$ cat config.mk
export PLATFORM = ihp-sg13g2
export DESIGN_NAME = product_accumulator
export DESIGN_NICKNAME = d
export VERILOG_FILES = /design/src/rtl/acc_pkg.sv /design/src/rtl/sat_add.sv /design/src/rtl/product_accumulator.sv
export SDC_FILE = /design/constraint.sdc
export NUM_CORES = 1
export LEC_CHECK = 0
export BUFFER_PORTS_ARGS = -buffer_cell sg13g2_buf_2
export CAP_MARGIN = 20
export CORE_MARGIN = 20
export CORE_UTILIZATION = 41
export CTS_CLUSTER_SIZE = 6
export DETAILED_ROUTE_END_ITERATION = 8
export HOLD_SLACK_MARGIN = 0.1
export MAX_ROUTING_LAYER = Metal4
export PLACE_DENSITY_LB_ADDON = 0.15
export SYNTH_ARGS = -nofsm -noshare
export SYNTH_HDL_FRONTEND = slang
export SYNTH_HIERARCHICAL = 1
export SYNTH_SLANG_ARGS = --single-unit
$ cat constraint.sdc
create_clock -name clk -period 6.2 [get_ports clk]
set_clock_uncertainty 0.15 [all_clocks]
set_input_delay 0 -clock clk [delete_from_list [all_inputs] [get_ports clk]]
set_output_delay 0 -clock clk [all_outputs]
set_load 0.01 [all_outputs]
$ cat src/rtl/acc_pkg.sv
// Shared types and constants for the product accumulator and its reusable saturating adder.
package acc_pkg;

   typedef enum logic {
      ST_ACCUM = 1'b0,
      ST_DONE  = 1'b1
   } state_t;

   localparam int DEF_PROD_W = 17;
   localparam int DEF_ACC_W  = 24;
   localparam int DEF_NTERMS = 8;
   localparam int DEF_CNT_W  = 8;

   // All-ones value of a w-bit unsigned word, the clamp point of the saturating adder.
   function automatic longint unsigned sat_max(input int w);
      return (64'd1 << w) - 64'd1;
   endfunction

endpackage

$ cat src/rtl/sat_add.sv
// Combinational W-bit unsigned saturating adder; ovf flags that the result was clamped.
module sat_add
   import acc_pkg::*;
#(
   parameter int W = DEF_ACC_W
) (
   input  logic [W-1:0] a,
   input  logic [W-1:0] b,
   output logic [W-1:0] sum,
   output logic         ovf
);

   logic [W:0] full_sum;

   assign full_sum = {1'b0, a} + {1'b0, b};
   assign ovf      = full_sum[W];
   assign sum      = full_sum[W] ? W'(sat_max(W)) : full_sum[W-1:0];

endmodule

$ cat src/rtl/product_accumulator.sv
// Sums NTERMS unsigned products into one saturated frame result, presented on a
// valid/ready output that holds the result until the consumer takes it.
module product_accumulator
   import acc_pkg::*;
#(
   parameter int PROD_W = DEF_PROD_W,
   parameter int ACC_W  = DEF_ACC_W,
   parameter int NTERMS = DEF_NTERMS,
   parameter int CNT_W  = DEF_CNT_W
) (
   input  logic              clk,
   input  logic              rst_n,
   input  logic              clr,
   input  logic              prod_valid,
   input  logic [PROD_W-1:0] prod_data,
   output logic              prod_ready,
   output logic              acc_valid,
   output logic [ACC_W-1:0]  acc_data,
   output logic              acc_ovf,
   input  logic              acc_ready,
   output logic [CNT_W-1:0]  term_cnt
);

   state_t             state_reg;
   logic [ACC_W-1:0]   acc_reg;
   logic               ovf_reg;
   logic [CNT_W-1:0]   term_cnt_reg;
   logic               acc_valid_reg;
   logic [ACC_W-1:0]   acc_data_reg;
   logic               acc_ovf_reg;

   logic [ACC_W-1:0]   prod_ext;
   logic [ACC_W-1:0]   sum_next;
   logic               add_ovf;
   logic               ovf_next;
   logic               prod_fire;
   logic               out_fire;
   logic               last_term;

   assign prod_ext  = ACC_W'(prod_data);
   assign prod_fire = prod_valid & prod_ready;
   assign out_fire  = acc_valid_reg & acc_ready;
   assign last_term = (term_cnt_reg == CNT_W'(NTERMS - 1));
   assign ovf_next  = ovf_reg | add_ovf;

   sat_add #(
      .W (ACC_W)
   ) u_sat_add (
      .a   (acc_reg),
      .b   (prod_ext),
      .sum (sum_next),
      .ovf (add_ovf)
   );

   always_ff @(posedge clk) begin
      if (!rst_n) begin
         state_reg     <= ST_ACCUM;
         acc_reg       <= '0;
         ovf_reg       <= 1'b0;
         term_cnt_reg  <= '0;
         acc_valid_reg <= 1'b0;
         acc_data_reg  <= '0;
         acc_ovf_reg   <= 1'b0;
      end else if (clr) begin
         // Any product offered alongside clr is dropped on purpose.
         state_reg     <= ST_ACCUM;
         acc_reg       <= '0;
         ovf_reg       <= 1'b0;
         term_cnt_reg  <= '0;
         acc_valid_reg <= 1'b0;
      end else begin
         case (state_reg)
            ST_ACCUM: begin
               if (prod_fire) begin
                  acc_reg <= sum_next;
                  ovf_reg <= ovf_next;
                  if (last_term) begin
                     state_reg     <= ST_DONE;
                     acc_data_reg  <= sum_next;
                     acc_ovf_reg   <= ovf_next;
                     acc_valid_reg <= 1'b1;
                     term_cnt_reg  <= '0;
                  end else begin
                     term_cnt_reg  <= term_cnt_reg + 1'b1;
                  end
               end
            end
            ST_DONE: begin
               if (out_fire) begin
                  state_reg     <= ST_ACCUM;
                  acc_reg       <= '0;
                  ovf_reg       <= 1'b0;
                  acc_valid_reg <= 1'b0;
               end
            end
            default: state_reg <= ST_ACCUM;
         endcase
      end
   end

   assign prod_ready = (state_reg == ST_ACCUM);
   assign acc_valid  = acc_valid_reg;
   assign acc_data   = acc_data_reg;
   assign acc_ovf    = acc_ovf_reg;
   assign term_cnt   = term_cnt_reg;

endmodule

==> impl_metrics.json, run 1 <==
{
  "die_width_um": 171,
  "setup_viol": 0,
  "status": "complete, but fails checks",
  "routed_wl_mm": 13.5,
  "timing.final.hold_violations": 0,
  "port_buffers": 56,
  "final.setup.tns_ns": 0,
  "via_per_inst": 5.28,
  "stdcell_count": 669,
  "worstPathRequired_ns": 6.25,
  "maxCapViolations": 0,
  "r2r-start": "acc_reg[0]$_SDFFE_PP0P_",
  "seq_area_frac_synth_pct": 42.0,
  "crit_path_start": "acc_reg[0]$_SDFFE_PP0P_",
  "critPathKind": "reg2reg",
  "grt_setup_unrepaired": "no",
  "reg2reg_depth": 14,
  "clkSinkCount": 60,
  "cts-root-buf": "buf_4",
  "fill_cells": 953,
  "clk_path_buf_depth": 2,
  "place_inst": 622,
  "avgSynthCellArea_um2": 14.7,
  "htree_levels": 4,
  "drive_above_1_share_pct": 14.5,
  "yosys_warnings": 4,
  "fin_hold_ws_ns": 0.150,
  "hpwl_mm": 10.6,
  "n_antenna_cell": 0,
  "grt_pass1_wl_mm": 21.6,
  "r2r-end": "acc_reg[7]$_SDFFE_PP0P_",
  "endpoint_kind": "flop",
  "min_period_over_period_pct": 42.2,
  "core_um2": 16200,
  "drv_fanout": 1,
  "rrSetupSlack_ns": 3.58,
  "post_drt_wl_per_cell_um": 20.2,
  "die_h_um": 171,
  "ys_ff_latch": 60,
  "io_pins": 57,
  "worst_slew_pin_slew_ns": 0.312,
  "dr.pass1.iters": 4,
  "maxSlewHeadroom_pct": 87.5,
  "clk-insertion-delay-late_ns": 0.33,
  "violations": "max-fanout violations",
  "drt_iter0_markers": 150,
  "cts_setup_buffers": 0,
  "area_growth_pct": 27.2,
  "p_per_area_nw_per_um2": 106,
  "hold_class": "reg2reg",
  "p_leak_nw": 495,
  "endpoint": "acc_reg[7]$_SDFFE_PP0P_",
  "synth_cell_types": 33,
  "dieArea_um2": 29100,
  "grt_pass1_vias": 3576,
  "max-vdd-ir-drop_mv": 4.13,
  "fin_crit_ns": 2.62,
  "fp-row-count": 33,
  "via_count": 3532,
  "crit_path_start_kind": "flop",
  "start_util_pct": 43.1,
  "finalMaxSlewViolations": 0,
  "fin_nets": 689,
  "synthCells": 476,
  "clkTransAtPathRegs_ns": 0.03,
  "p_total_mw": 0.945,
  "place_congestion": 0.609,
  "synth_area_um2": 7000,
  "num_tap_cells": 0,
  "antenna_found_initial": 0,
  "drc": 0,
  "final_util_pct": 54.9,
  "cts_tree": "built",
  "holdPathStages": 2,
  "cts_made_buffers": 17,
  "arrival_ns": 2.67,
  "fmax_mhz": 382,
  "critPathMaxFanout": 8,
  "gr-total-overflow": 0,
  "grt_start_max_net_pins": 17,
  "ant_nets": 0,
  "globalRouteTotalUtil_pct": 8.91
}
## worst max-delay path: stages (launching register included)
cell and delay, ns:
dfrbpq_1 0.20, a21o_1 0.13, a221oi_1 0.22, or2_1 0.14, a21oi_2 0.06, a221oi_1 0.25, nand3b_1 0.13, nand4_1 0.15
or3_1 0.18, nand3_1 0.13, buf_1 0.22, buf_1 0.29, nand2_2 0.10, a22oi_1 0.10, nor2_1 0.05
## per-stage QoR
step | instance area (um2) | setup slack (ns)
2_1_floorplan | 7620 | 4.24
3_3_place_gp | 8070 | 3.68
3_5_place_dp | 8070 | 3.57
4_1_cts | 8910 | 3.56
5_1_grt | 8910 | 3.30
6_report | 8910 | 3.58
## cells by family after synthesis
| group | after synthesis | share of synthesized area [%] |
|---|---|---|
| AO/OA/AOI/OAI | 114 | 16.3 |
| XOR/XNOR | 46 | 9.54 |
| buffers and inverters | 37 | 4.74 |
| flip-flops | 60 | 42.0 |
| other | 2 | 0.207 |
| AND/OR/NAND/NOR | 217 | 27.2 |
## worst min-delay path by stage
| stage | to | startpoint | slack [ns] |
|---|---|---|---|
| finish | acc_data[6]$_SDFFE_PN0P_ | acc_data[6]$_SDFFE_PN0P_ | 0.15 |
| CTS | acc_data[1]$_SDFFE_PN0P_ | acc_data[1]$_SDFFE_PN0P_ | 0.15 |
| global route | acc_data[16]$_SDFFE_PN0P_ | acc_data[16]$_SDFFE_PN0P_ | 0.17 |
| floorplan | acc_data[0]$_SDFFE_PN0P_ | rst_n | -0.005 |
| detailed placement | acc_data[1] | acc_data[1]$_SDFFE_PN0P_ | 0.1 |
| global placement | acc_data[13] | acc_data[13]$_SDFFE_PN0P_ | 0.09 |
## where the power goes
group          switching (mW)  internal (mW)  total (mW)
Clock                   0.112          0.196       0.308
Combinational          0.0540         0.0455      0.0995
Sequential            0.00554          0.532       0.538
Total                   0.171          0.774       0.945
## cells in the final DEF, fill, tap and decap left out, types with 27 or more instances in the layout
cell      netlist  layout
tiehi           1      60
tielo           1      27
nor2_1         53      53
a21oi_1        48      48
dfrbpq_1       60      60
buf_2           0      56
nand2b_1       38      38
nand2_1        47      47
xnor2_1        28      28
## Yosys cell counts
| cell type | instances | area (um2) |
|---|---|---|
| a21o_1 | 10 | 127 |
| nand3b_1 | 5 | 63.5 |
| or2_2 | 3 | 32.7 |
| a221oi_1 | 4 | 58.1 |
| nand4_1 | 6 | 65.3 |
| xnor2_1 | 28 | 406 |
| nor2_1 | 53 | 385 |
| nand2_1 | 47 | 341 |
| or2_1 | 5 | 45.4 |
| nor4_1 | 2 | 21.8 |
| inv_1 | 16 | 87.1 |
| tiehi | 1 | 7.26 |
| nand3_1 | 14 | 127 |
| buf_1 | 18 | 131 |
| or4_1 | 1 | 14.5 |
| buf_16 | 2 | 90.7 |
| a22oi_1 | 26 | 282 |
| and3_1 | 3 | 38.1 |
| and4_1 | 1 | 14.5 |
| tielo | 1 | 7.26 |
| nand2_2 | 19 | 207 |
| buf_8 | 1 | 23.6 |
| or3_1 | 2 | 25.4 |
| nor2b_1 | 4 | 36.3 |
| nor4_2 | 1 | 21.8 |
| nor3_1 | 5 | 45.4 |
| o21ai_1 | 25 | 227 |
| a21oi_1 | 48 | 435 |
| xor2_1 | 18 | 261 |
| and2_1 | 8 | 72.6 |
| nand2b_1 | 38 | 345 |
| a21oi_2 | 1 | 14.5 |
| dfrbpq_1 | 60 | 2940 |
## layout make-up
type,count,area [um2],share of cell area (%)
Multi-Input combinational cell,377,3710,41.7
Sequential cell,60,2940,33.0
Tie cell,87,631,7.09
Timing Repair Buffer,108,1120,12.6
Clock buffer,17,392,4.40
Clock inverter,4,21.8,0.244
Inverter,16,87.1,0.978
## routing by layer
| metal | part of all wire, % | track usage (%) | vias up | wire length [um] |
|---|---|---|---|---|
| Metal1 | - | - | 1949 | - |
| Metal2 | 55 | 16.1 | 1547 | 7480 |
| Metal3 | 43 | 10.2 | 36 | 5840 |
| Metal4 | 1.5 | 0 | 0 | 201 |
| Metal5 | 0 | - | - | 0 |
## repair_timing
item,4_1_cts,5_1_grt
hold buffers,26,0
hold endpoints to repair,52,0
resized for setup,0,0
Power figures use the tool's default switching activity.
==> run 2: changes to the inputs <==
==> constraint.sdc (replaced) <==
create_clock -name clk -period 2.21 [get_ports clk]
set_clock_uncertainty 0.15 [all_clocks]
set_input_delay 0 -clock clk [delete_from_list [all_inputs] [get_ports clk]]
set_output_delay 0 -clock clk [all_outputs]
set_load 0.01 [all_outputs]
==> run 2 against run 1 <==
  * Final cell count up 2.5%
  * Total power rose to 2.8 times the previous value
  * Flip-flop and latch count unchanged
  * Wire length up 1.7%
  * Worst hold slack about the same
  * Sequential share of layout area down 0.64 points
  * Non-clock buffer count up 17
  * The flow still finishes with violations (max-fanout violations)
  * Final area up 2.0%
  * Core utilization up 1.1 points
  * Largest power group unchanged
  * Count of clock-buffer cells in the layout unchanged
  * Die area unchanged
==> impl_metrics.json, run 2 (same netlist as run 1, synthesis figures left out) <==
{
  "multi_input_area_um2": 3710,
  "clkSinkCount": 60,
  "via_count": 3646,
  "clk-insertion-delay-late_ns": 0.34,
  "clk_path_buf_depth": 2,
  "fin_crit_ns": 2.10,
  "fin_hold_ws_ns": 0.150,
  "place_congestion": 0.610,
  "critPathKind": "reg2reg",
  "htree_levels": 4,
  "stdcell_count": 686,
  "crit_path_start_kind": "flop",
  "cpLargestDelayFamily": "compound AO/OA/AOI/OAI gates",
  "globalRouteTotalUtil_pct": 9.02,
  "p_per_area_nw_per_um2": 293,
  "critPathMaxFanout": 5,
  "antenna_found_initial": 0,
  "post_drt_wl_per_cell_um": 20.1,
  "regArea_um2": 2940,
  "hpwl_mm": 10.8,
  "fin_ws_ns": 0.112,
  "fmax_mhz": 477,
  "max-vdd-ir-drop_mv": 4.89,
  "cts-root-buf": "buf_4",
  "routed_wl_mm": 13.8,
  "cts_tree": "built",
  "drive_above_1_share_pct": 15.3,
  "path_buf_inv": 1,
  "die_width_um": 171,
  "grt_start_max_net_pins": 17,
  "clkTransAtPathRegs_ns": 0.03,
  "endpoint_kind": "flop",
  "start_util_pct": 43.1,
  "via_per_inst": 5.31,
  "port_buffers": 56,
  "violations": "max-fanout violations",
  "dr.pass1.iters": 4,
  "worstPathRequired_ns": 2.26,
  "die_h_um": 171,
  "dieArea_um2": 29100,
  "maxCapViolations": 0,
  "setup_viol": 0,
  "fill_cells": 936,
  "fp-row-count": 33,
  "grt_pass1_vias": 3592,
  "core_um2": 16200,
  "place_inst": 633,
  "io_pins": 57,
  "drv_fanout": 1,
  "timing.final.hold_violations": 0,
  "final_area_um2": 9090,
  "n_antenna_cell": 0,
  "drt_iter0_markers": 163,
  "gr-total-overflow": 0,
  "p_leak_nw": 490,
  "most-common-layout-cells": "60 x tiehi, 60 x buf_2, 59 x dfrbpq_1",
  "crit_chain": "a21o_1, a221oi_1, buf_1, o21ai_1, o21ai_1, nand3_1, a21oi_1, o21ai_1, nand4_1, nand3_1, o21ai_1, nand2_1, a21oi_1",
  "pre_cts_slack_ns": 0.0451,
  "drc": 0,
  "arrival_ns": 2.15,
  "maxSlewHeadroom_pct": 84.4,
  "fin_nets": 706,
  "cp_common_cell": "o21ai_1",
  "finalMaxSlewViolations": 0,
  "grt_setup_unrepaired": "yes",
  "hold_class": "reg2reg",
  "grt_pass1_wl_mm": 21.6,
  "min_period_over_period_pct": 94.9,
  "slowest_stage": "dfrbpq_2",
  "worst_slew_pin_slew_ns": 0.391,
  "cpPeakStageDelay_ns": 0.19,
  "num_tap_cells": 0,
  "dpl_cell_area_um2": 8190,
  "status": "complete, but fails checks",
  "area_growth_pct": 29.8,
  "cts_made_buffers": 17,
  "ant_nets": 0
}
## run 2: area by class of cell
cell class	instances	area share [%]
Inverter	16	0.958
Timing Repair Buffer	125	14.3
Tie cell	87	6.95
Clock buffer	17	4.31
Multi-Input combinational cell	377	40.9
Sequential cell	60	32.4
Clock inverter	4	0.240
## run 2: per-layer routing
metal / up-vias / routed length, um / GRT usage (%)
Metal1: 1985 / - / -
Metal2: 1598 / 7480 / 16.4
Metal3: 63 / 6000 / 10.3
Metal4: 0 / 278 / 0
Metal5: - / 0 / -
## run 2: where the power goes
| part | internal [mW] | switching, mW |
|---|---|---|
| combinational | 0.132 | 0.155 |
| clock | 0.550 | 0.317 |
| sequential | 1.49 | 0.0132 |
## run 2: worst reg2reg max path, stage by stage (launching register included)
cell and delay (ns):
dfrbpq_2 0.19, a21o_1 0.12, a221oi_1 0.15, buf_1 0.12
o21ai_1 0.09, o21ai_1 0.16, nand3_1 0.18, a21oi_1 0.10
o21ai_1 0.17, nand4_1 0.09, nand3_1 0.10, o21ai_1 0.17
nand2_1 0.09, a21oi_1 0.09
## run 2: timing repair
item,4_1_cts,5_1_grt
resized for setup,0,1
hold buffers,26,0
setup buffers,0,6
setup endpoints to repair,0,42
hold endpoints to repair,58,0
## run 2: metrics by stage
stage	power (mW)	setup TNS (ns)	util [%]
2_1_floorplan	1.71	0	-
3_3_place_gp	1.77	0	50.5
3_5_place_dp	1.77	0	50.5
4_1_cts	2.68	0	55.6
5_1_grt	2.76	-0.249	56.0
6_report	2.66	0	56.0
## run 2: worst paths after layout
check             slack, ns                        end                startpoint  depth (start not counted)
hold reg to reg        0.15   acc_data[1]$_SDFFE_PN0P_  acc_data[1]$_SDFFE_PN0P_                          2
setup / recovery       0.11  acc_data[19]$_SDFFE_PN0P_   acc_reg[0]$_SDFFE_PP0P_                         13
setup reg to reg       0.11  acc_data[19]$_SDFFE_PN0P_   acc_reg[0]$_SDFFE_PP0P_                         13
hold / removal         0.15   acc_data[1]$_SDFFE_PN0P_  acc_data[1]$_SDFFE_PN0P_                          2
==> run 3: changes to the inputs <==
--- a/config.mk
+++ b/config.mk
@@ -5,6 +5,7 @@
 export SDC_FILE = /design/constraint.sdc
 export NUM_CORES = 1
 export LEC_CHECK = 0
+export ABC_AREA = 1
 export BUFFER_PORTS_ARGS = -buffer_cell sg13g2_buf_2
 export CAP_MARGIN = 20
 export CORE_MARGIN = 20
==> run 3 against run 2 <==
  * The flow finishes with violations (max-fanout violations, negative setup slack)
  * Clock power increased by 9.7%
  * Via count increased by 9.4%
  * Sequential power about the same
  * Die area decreased by 0.64%
  * Wire length increased by 7.8%
==> impl_metrics.json, run 3 <==
{
  "fill_cells": 905,
  "max-vdd-ir-drop_mv": 4.92,
  "dpl_cell_area_um2": 8170,
  "gr-total-overflow": 0,
  "final_area_um2": 9690,
  "regArea_um2": 2940,
  "critPathMaxFanout": 3,
  "n_antenna_cell": 0,
  "wl_metal2_mm": 7.50,
  "place_congestion": 0.608,
  "drt_iter0_markers": 169,
  "yosys_warnings": 4,
  "synthTopCellsByCount": "99 x nor2_1, 82 x nand2_1, 60 x dfrbpq_1",
  "routed-wl-metal4_um": 787,
  "num_tap_cells": 0,
  "p_per_area_nw_per_um2": 287,
  "port_buffers": 56,
  "area_growth_pct": 39.6,
  "setup_viol": 50,
  "multi_input_area_um2": 3550,
  "crit_path_start_kind": "flop",
  "yosysMostFrequentCell": "nor2_1",
  "antenna_found_initial": 0,
  "cp_common_cell": "nand2_2",
  "p_leak_nw": 461,
  "final.setup.tns_ns": -7.21,
  "worstPathRequired_ns": 2.27,
  "most-common-layout-cells": "108 x buf_1, 77 x nor2_1, 72 x nand2_1",
  "cts_made_buffers": 17,
  "stdcell_count": 792,
  "fp-row-count": 33,
  "min_period_over_period_pct": 111,
  "timing.final.hold_violations": 0,
  "io_pins": 57,
  "violations": "max-fanout violations, negative setup slack",
  "drc": 0,
  "ant_nets": 0,
  "drv_fanout": 1,
  "grt_setup_unrepaired": "yes",
  "maxCapViolations": 0,
  "drive_above_1_share_pct": 21.3,
  "die_h_um": 170,
  "cpPeakStageDelay_ns": 0.19,
  "clk-insertion-delay-late_ns": 0.33,
  "grt_pass1_vias": 4069,
  "cts_tree": "built",
  "via_per_inst": 5.03,
  "synth_cell_types": 34,
  "die_width_um": 170,
  "synth_top_cell_area_share_pct": 42.3,
  "critPathKind": "reg2reg",
  "fin_crit_ns": 2.44,
  "status": "complete, but fails checks",
  "hpwl_mm": 10.4,
  "finalMaxSlewViolations": 0,
  "final_common_cell": "buf_1",
  "grt_pass1_wl_mm": 24.1,
  "ys_ff_latch": 60,
  "dr.pass1.iters": 4,
  "endpoint_kind": "flop",
  "path_buf_inv": 5,
  "clkTransAtPathRegs_ns": 0.03,
  "hold_class": "in2reg",
  "via_count": 3987,
  "clkSinkCount": 60,
  "cts-root-buf": "buf_4",
  "clk_path_buf_depth": 2,
  "core_um2": 16200,
  "avgSynthCellArea_um2": 13.5,
  "place_inst": 678,
  "seq_area_frac_synth_pct": 42.3,
  "slowest_stage": "dfrbpq_2",
  "arrival_ns": 2.50,
  "globalRouteTotalUtil_pct": 10.0,
  "htree_levels": 4,
  "r2r-start": "acc_reg[1]$_SDFFE_PP0P_",
  "worst_slew_pin_slew_ns": 0.275,
  "pre_cts_slack_ns": -0.128,
  "dieArea_um2": 28900,
  "crit_path_start": "acc_reg[1]$_SDFFE_PP0P_",
  "maxSlewHeadroom_pct": 89.0,
  "fmax_mhz": 409,
  "grt_start_max_net_pins": 17,
  "synth_area_um2": 6940,
  "fin_ws_ns": -0.232,
  "synth.area.top_cells": "dfrbpq_1 42%, nor2_1 10%, nand2_1 8.6%, nand2_2 4.7%, nand2b_1 3.9%",
  "start_util_pct": 42.9,
  "cpLargestDelayFamily": "simple AND/OR/NAND/NOR gates",
  "final_util_pct": 59.9,
  "fin_nets": 801,
  "synth_top_area_cell": "dfrbpq_1",
  "routed_wl_mm": 14.8,
  "synthCells": 514,
  "min_from": "prod_data[0]",
  "synth_flop_cell": "dfrbpq_1",
  "post_drt_wl_per_cell_um": 18.7,
  "dr_wl_metal3_mm": 6.55
}
## run 3: cell types whose count changed after synthesis, moves of 10 or more
cell,change
a21oi_1,-33
inv_1,+32
nand2_1,+35
nand2_2,+11
nor2_1,+46
nor2_2,+11
o21ai_1,-10
xnor2_1,-14
xor2_1,-10
## run 3: final cells by class
type,count,area share (%)
multi-input combinational,382,36.6
sequential,60,30.4
timing repair buffer,193,19.3
tie,74,5.54
clock buffer,28,4.87
inverter,51,3.03
clock inverter,4,0.225
## run 3: timing repair
action                     in CTS  in global routing
hold endpoints to repair       53                  1
setup buffers                  51                 15
hold buffers                   27                  1
resized for setup              16                 25
pin swaps                      34                 32
setup endpoints to repair      46                 50
## run 3: per-layer routing
layer | vias up | GRT usage, % | share of wire [%]
Metal3 | 140 | 11.5 | 44
Metal5 | - | - | 0
Metal1 | 2129 | - | -
Metal2 | 1718 | 17.7 | 51
Metal4 | 0 | 0.350 | 5.3
## run 3: final timing paths
kind                            slack, ns                       end  cells past startpoint
worst min-delay path                 0.10  acc_data[2]$_SDFFE_PN0P_                      9
worst max-delay path                -0.23  acc_reg[17]$_SDFFE_PP0P_                     27
worst min register to register       0.16      acc_ovf$_SDFFE_PN0P_                      2
worst max register to register      -0.23  acc_reg[17]$_SDFFE_PP0P_                     27
## run 3: kinds of logic after synthesis
logic type	synth area share, %
flops	42.3
compound gates	8.06
buf+inv	8.23
other cells	0.209
xor+xnor	4.60
simple gates	36.5
## run 3: per-stage QoR
stage          power (mW)  hold WS, ns
4_1_cts              2.78       0.0525
2_1_floorplan        1.70       0.0227
5_1_grt              2.89        0.134
3_3_place_gp         1.77       0.0722
3_5_place_dp         1.77       0.0672
6_report             2.78        0.102
## run 3: tightest hold or removal path: stages
cell and delay (ns):
buf_2 0.07, nand2_2 0.04, o21ai_1 0.08, buf_1 0.08, buf_1 0.07, xnor2_1 0.07
nand2_2 0.06, nor2_2 0.03, nor2_2 0.04
## run 3: power by group
part	internal, mW	switching (mW)
sequential	1.49	0.00973
combinational	0.150	0.173
clock	0.606	0.346
